## src/rtl/mem_stage.sv

```systemverilog
// mem_stage: MIPS memory-access stage. It owns a word-addressed data memory
// with a fixed number of wait states, stalls upstream while an access is in
// flight, and presents WB control, ALU result, load data and the destination
// register to MEM2WB. Non-memory instructions pass through combinationally.
module mem_stage #(
    parameter int DEPTH       = 64,
    parameter int WAIT_STATES = 2
) (
    input  logic        clk,
    input  logic        rst,
    input  logic [1:0]  WB_IN,
    input  logic        MEM_R_EN,
    input  logic        MEM_W_EN,
    input  logic [31:0] ALUResIn,
    input  logic [31:0] ST_valIn,
    input  logic [4:0]  destIn,
    output logic [1:0]  WB_Out,
    output logic [31:0] ALUResOut,
    output logic [31:0] memReadOut,
    output logic [4:0]  destOut,
    output logic        freeze
);
    localparam int         AW       = $clog2(DEPTH);
    localparam bit         HAS_WAIT = (WAIT_STATES != 0);
    localparam logic [2:0] CNT_INIT = HAS_WAIT ? 3'(WAIT_STATES - 1) : 3'd0;

    typedef enum logic {S_IDLE, S_WAIT} state_t;

    state_t        state;
    logic [2:0]    cnt;
    logic [31:0]   mem [DEPTH];
    logic [AW-1:0] idx;
    logic          req;
    logic          is_load;
    logic          is_store;
    logic          done;
    logic          wr_en;
    logic          unused_addr;

    // Word index: byte offset dropped, high bits ignored so addresses wrap.
    assign idx         = ALUResIn[AW+1:2];
    assign unused_addr = ^{ALUResIn[31:AW+2], ALUResIn[1:0]};

    // A simultaneous read and write request is treated as a store only.
    assign req      = MEM_R_EN | MEM_W_EN;
    assign is_store = MEM_W_EN;
    assign is_load  = MEM_R_EN & ~MEM_W_EN;

    // Decide whether this cycle stalls or completes an access; reset forces
    // pure pass-through immediately, including dropping a pending stall.
    always_comb begin
        done   = 1'b0;
        freeze = 1'b0;
        if (!rst) begin
            if (state == S_WAIT) begin
                if (cnt != 3'd0) freeze = 1'b1;
                else             done   = req;
            end else if (req) begin
                if (HAS_WAIT) freeze = 1'b1;
                else          done   = 1'b1;
            end
        end
    end

    assign wr_en      = done & is_store;
    assign WB_Out     = freeze ? 2'b00 : WB_IN;
    assign ALUResOut  = ALUResIn;
    assign destOut    = destIn;
    assign memReadOut = (done && is_load) ? mem[idx] : 32'd0;

    // Wait-state sequencer: start on a request in IDLE, count down, return at 0.
    always_ff @(posedge clk or posedge rst) begin
        if (rst) begin
            state <= S_IDLE;
            cnt   <= 3'd0;
        end else begin
            case (state)
                S_IDLE: begin
                    if (req && HAS_WAIT) begin
                        state <= S_WAIT;
                        cnt   <= CNT_INIT;
                    end
                end
                S_WAIT: begin
                    if (cnt == 3'd0) state <= S_IDLE;
                    else             cnt   <= cnt - 3'd1;
                end
                default: state <= S_IDLE;
            endcase
        end
    end

    // Data memory write port; only the completion cycle of a store writes.
    always_ff @(posedge clk) begin
        if (wr_en) mem[idx] <= ST_valIn;
    end

endmodule

```

## config.mk

```make
export PLATFORM = asap7
export DESIGN_NAME = mem_stage
export DESIGN_NICKNAME = d
export VERILOG_FILES = /design/src/rtl/mem_stage.sv
export SDC_FILE = /design/constraint.sdc
export NUM_CORES = 2
export LEC_CHECK = 0
export ABC_AREA = 1
export BUFFER_PORTS_ARGS = -buffer_cell BUFx3_ASAP7_75t_R
export CAP_MARGIN = 40
export CORE_ASPECT_RATIO = 0.75
export CORE_MARGIN = 1.5
export CORE_UTILIZATION = 60
export CORNER = TC
export CTS_CLUSTER_SIZE = 12
export DETAILED_ROUTE_END_ITERATION = 16
export PLACE_DENSITY_LB_ADDON = 0.05
export SETUP_SLACK_MARGIN = 15.0
export SYNTH_ARGS = -nofsm -noshare
export SYNTH_HDL_FRONTEND = slang
export SYNTH_SLANG_ARGS = --single-unit
```

## constraint.sdc

```tcl
# times in ps, capacitances in fF
create_clock -name clk -period 350 [get_ports clk]
set_input_delay 35 -clock clk [delete_from_list [all_inputs] [get_ports clk]]
set_output_delay 35 -clock clk [all_outputs]
set_load 1 [all_outputs]
```

; ---- Word level (Yosys, flattened, before mapping)
; Memories as Yosys holds them, arrays and structs flattened.
; Index checks and enable logic that the tools add are counted.
[op_classes]
n_addsub = 1
n_eq_ne = 2
muxes = 16
bitwise_logic = 5
reduce_logical = 4
[ops]
columns = cell, n
row1 = 2-to-1 mux 32 bit, 1
row2 = 2-to-1 mux 1 bit, 10
row3 = 2-to-1 mux 3 bit, 2
row4 = case mux 3 bit (2 select lines), 1
row5 = inequality test 2 bit (second input constant), 2
row6 = zero test 3 bit, 1
row7 = nonzero test 3 bit, 1
row8 = subtractor 3 x 1 -> 3 bit (second input constant), 1
row9 = bitwise AND 1 bit, 2
row10 = 2-to-1 mux 2 bit, 1
row11 = NOT 1 bit, 2
row12 = case mux 1 bit (2 select lines), 1
row13 = AND reduction 2 bit, 1
row14 = logical AND 1 bit, 1
row15 = bitwise OR 1 bit, 1
[word_totals]
ff_bits = 4
mem_bits_rw = 2048
input_bits = 75
elab_cells = 31
memories = 1
[mem_list]
columns = memory, depth, word_bits, rd, rd_ports_with_merged_regs, write_ports, line
row1 = mem, 64, 32, 1, 0, 1, 31  ; logic [31:0] mem [DEPTH];

; ---- Depth between registers and ports, before layout
[logic_depth]
ltp_word = 7
mapped_depth = 12

; ---- Worst setup path before layout
; No wires, ideal clock.
[synth_timing]
path_type = reg2reg
startpoint = reg cnt[1]
endpoint = mem mem[9][27]
setup_time_ps = 20.2
arrival_ps = 277.4
slack_ps = 52.4
stages_incl_launch_ff = 9
period_less_slack_ps = 297.6
cell_sequence = DFFASRHQNx1 AND3x1 AND3x2 BUFx12f NAND3x2 BUFx12f BUFx12f OA21x2 NOR2x2
[synth_between]
elab_chain_len = 7
[synth_rtl]
columns = item, line
row1 = from (decl), 30  ; logic [2:0] cnt;
row2 = from (signal assigned), 86  ; else cnt <= cnt - 3'd1;
row3 = nonzero test 3 bit, 56  ; if (cnt != 3'd0) freeze = 1'b1;
row4 = 2-to-1 mux 1 bit, 56
row5 = 2-to-1 mux 1 bit, 55  ; if (state == S_WAIT) begin
row6 = 2-to-1 mux 1 bit, 54  ; if (!rst) begin
row7 = bitwise AND 1 bit, 65  ; assign wr_en = done & is_store;
row8 = 2-to-1 mux 1 bit, 95  ; if (wr_en) mem[idx] <= ST_valIn;
row9 = 2-to-1 mux 1 bit (not written as such), 95
row10 = to (decl), 31
; Every way passes these cells.

; ---- Final worst setup path
[layout_timing]
startpoint = reg cnt[1]
endpoint = out memReadOut[29]
[layout_between]
elab_chain_len = 6
[layout_rtl]
columns = item, line
row1 = nonzero test 3 bit, 56
row2 = 2-to-1 mux 1 bit, 56
row3 = 2-to-1 mux 1 bit, 55
row4 = 2-to-1 mux 1 bit, 54
row5 = logical AND 1 bit, 69  ; assign memReadOut = (done && is_load) ? mem[idx] : 32'd0;
row6 = 2-to-1 mux 32 bit, 69
row7 = to (decl), 19  ; output logic [31:0] memReadOut,
; Every way passes these cells.

==> flow_summary.json <==
{
  "yosysWarnings": 1,
  "intPower_mw": 14.2,
  "ff2ff_setup_slack_ps": -119,
  "gr-usage-m3_pct": 30.3,
  "gp_congestion": 0.594,
  "grt_pass1_wl_um": 67300,
  "synth_cell_types": 30,
  "yosysSeqAreaShare_pct": 31.4,
  "seqCellArea_um2": 599,
  "fill_cells": 15500,
  "fmax_mhz": 2000,
  "yosys.area_share.xor_xnor_pct": 0,
  "grt_usage_pct": 15.2,
  "synth_comb_area_leader": "simple AND/OR/NAND/NOR gates",
  "vdd_drop_max_v": 0.00842,
  "critical_path_required_ps": 315,
  "h-tree-depth": 4,
  "grt_max_degree": 68,
  "fin_crit_sh_pct": 143,
  "crit_arrival_ps": 465,
  "final_max_slew_viol_count": 9,
  "worst_slew_pin_slew_ps": 358,
  "cp_top_family": "simple AND/OR/NAND/NOR gates",
  "cts_tree": "built",
  "final_common_cell": "NAND2x1",
  "worstPathMaxFanout": 9,
  "synth_area_leader_cell": "DFFHQNx1",
  "multi_input_area_mm2": 0.00114,
  "die_y_um": 51.9,
  "leakagePower_nw": 1930,
  "globalRoute.busiestLayer": "M2",
  "grt_util_m2_pct": 38.7,
  "reg2reg_to": "mem[16][11]",
  "synth-seq-cells": 2052,
  "core-area_mm2": 0.00317,
  "clock_sinks": 2052,
  "holdPathEnd": "mem[27][9]",
  "start_kind": "flop",
  "yosys-top-cells-area": "DFFHQNx1 (31%), NOR3x1 (15%), NAND2x1 (12%), OA21x2 (9.6%), NAND3x1 (7.8%)",
  "dp.cells": 14200,
  "clk_pin_slew_ps": 13,
  "io_pins": 147,
  "power.density_mw_per_mm2": 9240,
  "p_clk_share_pct": 44.0,
  "synth-async-reset-ratio_pct": 0.195,
  "routedWlPerCell_um": 3.16,
  "synthSimpleGateAreaFrac_pct": 44.6,
  "critPathBufInv": 3,
  "antenna_left": 0,
  "syn_inst": 13900,
  "worst_slack_ps": -150,
  "vias": 125000,
  "layout_common_cells": "NAND2x1 (2560), DFFHQNx1 (2048), OA21x2 (1797)",
  "fin_crit_ps": 500,
  "hold_class": "input pin to flop",
  "cts_buffers": 196,
  "hold_ws_ps": 26.6,
  "p_sw_mw": 4.66,
  "overflow": 0,
  "violations": "max-slew violations, negative setup slack",
  "synthFlopType": "DFFHQNx1",
  "drive_above_1_share_pct": 27.4,
  "crit_chain": "AND3x1 -> INVx1 -> OR5x2 -> BUFx5 -> AOI21x1 -> BUFx3",
  "clock_path_buffers": 4,
  "cts-root-buf": "BUFx16f",
  "seq_power_share_pct": 41.7,
  "synth_compound_area_share_pct": 15.1,
  "rows": 180,
  "n_antenna_cell": 0,
  "instances_no_fill": 14600,
  "worstRegToRegCells": 8,
  "p_sw_share_pct": 24.7,
  "hold_start": "ST_valIn[9]",
  "grt_pass1_vias": 109000,
  "via_per_inst": 8.52,
  "rsz0062_at_grt": "yes",
  "dp_hpwl_um": 31500,
  "maxSlewHeadroom_pct": -12.0,
  "area_growth_pct": 6.94,
  "nets": 14200,
  "max-cap-violations": 0,
  "clock_skew_ps": 15.7,
  "end_kind": "output pin",
  "routed_wl_um": 46200,
  "cpMaxStageDelayCell": "OR5x2",
  "synth_area_mm2": 0.00191,
  "start_util_pct": 60.3,
  "cp_slowest_stage_delay_ps": 65,
  "dr.pass1.iters": 6,
  "reg2reg_from": "cnt[1]",
  "drtIter0Drc": 1935,
  "numPortBuffers": 84,
  "synth_top_area_share_pct": 31.3,
  "hold_path_depth": 6,
  "critPathKind": "flop to output pin",
  "synth.avg_cell_area_um2": 0.137,
  "combPwrFrac_pct": 14.3,
  "hold_viol_final": 0,
  "die_x_um": 68.1,
  "drc": 0,
  "clock_latency_ps": 132,
  "outcome": "complete, but fails checks",
  "synth_fa_ha_area_share_pct": 0,
  "setup_viol": 1447,
  "dieArea_mm2": 0.00353,
  "grtUsagem4_pct": 3.33
}
==> through the flow <==
step	cell area, um^2	setup TNS (ps)	worst slack (ps)	utilization [%]	total power [mW]
after detailed placement	1930	-21885	-61.1	61.1	10.7
after global routing	2040	-35813	-164	64.5	19.2
after CTS	2040	-13656	-172	64.4	18.9
after global placement	1930	-19714	-65.4	61.1	10.6
after floorplan	1910	0	52.4	-	10.2
final	2040	-30089	-150	64.5	18.9
==> worst max path at each step <==
stage          slack (ps)   startpoint        endpoint  cells past startpoint
3_5_place_dp          -61  ALUResIn[4]   memReadOut[2]                     13
3_3_place_gp          -65  ALUResIn[4]   memReadOut[2]                     13
6_report             -150       cnt[1]  memReadOut[29]                      6
4_1_cts              -172       cnt[1]  memReadOut[29]                      6
2_1_floorplan          52       cnt[1]      mem[9][27]                      8
5_1_grt              -164       cnt[2]   memReadOut[6]                      8
==> flip-flops by register name, indices dropped and copies added, names as in the netlist <==
signal and count:
cnt 3, mem 2048, state 1
==> worst register-to-register path, delay by kind of cell, from the launching register on <==
kind,cells,stage delay [ps]
DFF,1,59
AOI/OAI and AO/OA,1,29
buffers and inverters,3,252
and+or+nand+nor,4,106
==> power by group through the flow <==
stage | clock [mW] | sequential (mW) | combinational [mW]
after floorplan | 0 | 8.01 | 2.19
after global placement | 0 | 8.04 | 2.59
after detailed placement | 0 | 8.04 | 2.61
after CTS | 8.32 | 7.86 | 2.68
after global routing | 8.56 | 7.87 | 2.80
final | 8.31 | 7.86 | 2.70
==> final cells by class <==
type / instances / share of cell area (%)
tie cells: 4 / 0.00857
inverters: 345 / 0.780
multi-input cells: 9973 / 55.9
clock buffers: 201 / 4.19
clock inverters: 2 / 0.0257
flip-flops and latches: 2052 / 29.3
repair buffers: 1515 / 9.04
well taps: 542 / 0.774
==> cell families (layout without fill, tap and decap cells) <==
group                  after synthesis  after routing
AOI/OAI and AO/OA                 2696           2696
and+or+nand+nor                   7276           7277
buffers and inverters             1864           2063
DFF                               2052           2052
other                                1              4
==> cells in the mapped netlist, types with 4 or more instances <==
cell / n
INVx2: 4
AND3x1: 16
OA21x2: 1797
BUFx12f: 108
BUFx3: 356
NOR2x2: 242
OAI22x1: 33
BUFx2: 681
AOI21x1: 32
NOR2x1: 1649
BUFx4f: 59
INVx1: 339
BUFx6f: 147
BUFx5: 72
NAND2x1: 2560
NOR3x1: 1792
OAI21x1: 832
AND2x2: 68
BUFx4: 96
DFFASRHQNx1: 4
NAND3x1: 929
DFFHQNx1: 2048
NAND3x2: 9
OR2x2: 8
==> per-layer routing <==
layer,wire length [um],up-vias
M1,-,45700
M2,18400,71500
M3,22000,6994
M4,5130,547
M5,735,30
M6,9,0
M7,0,-
==> what timing repair did <==
item,in CTS,in global routing
endpoints found under the hold margin,1992,0
setup buffers,17,5
hold buffers,156,0
pin swaps,6,1
gates resized for setup,103,54
cloned,18,9
endpoints found under the setup margin,1778,1924
Note: power is estimated with default switching activity, not from simulation.
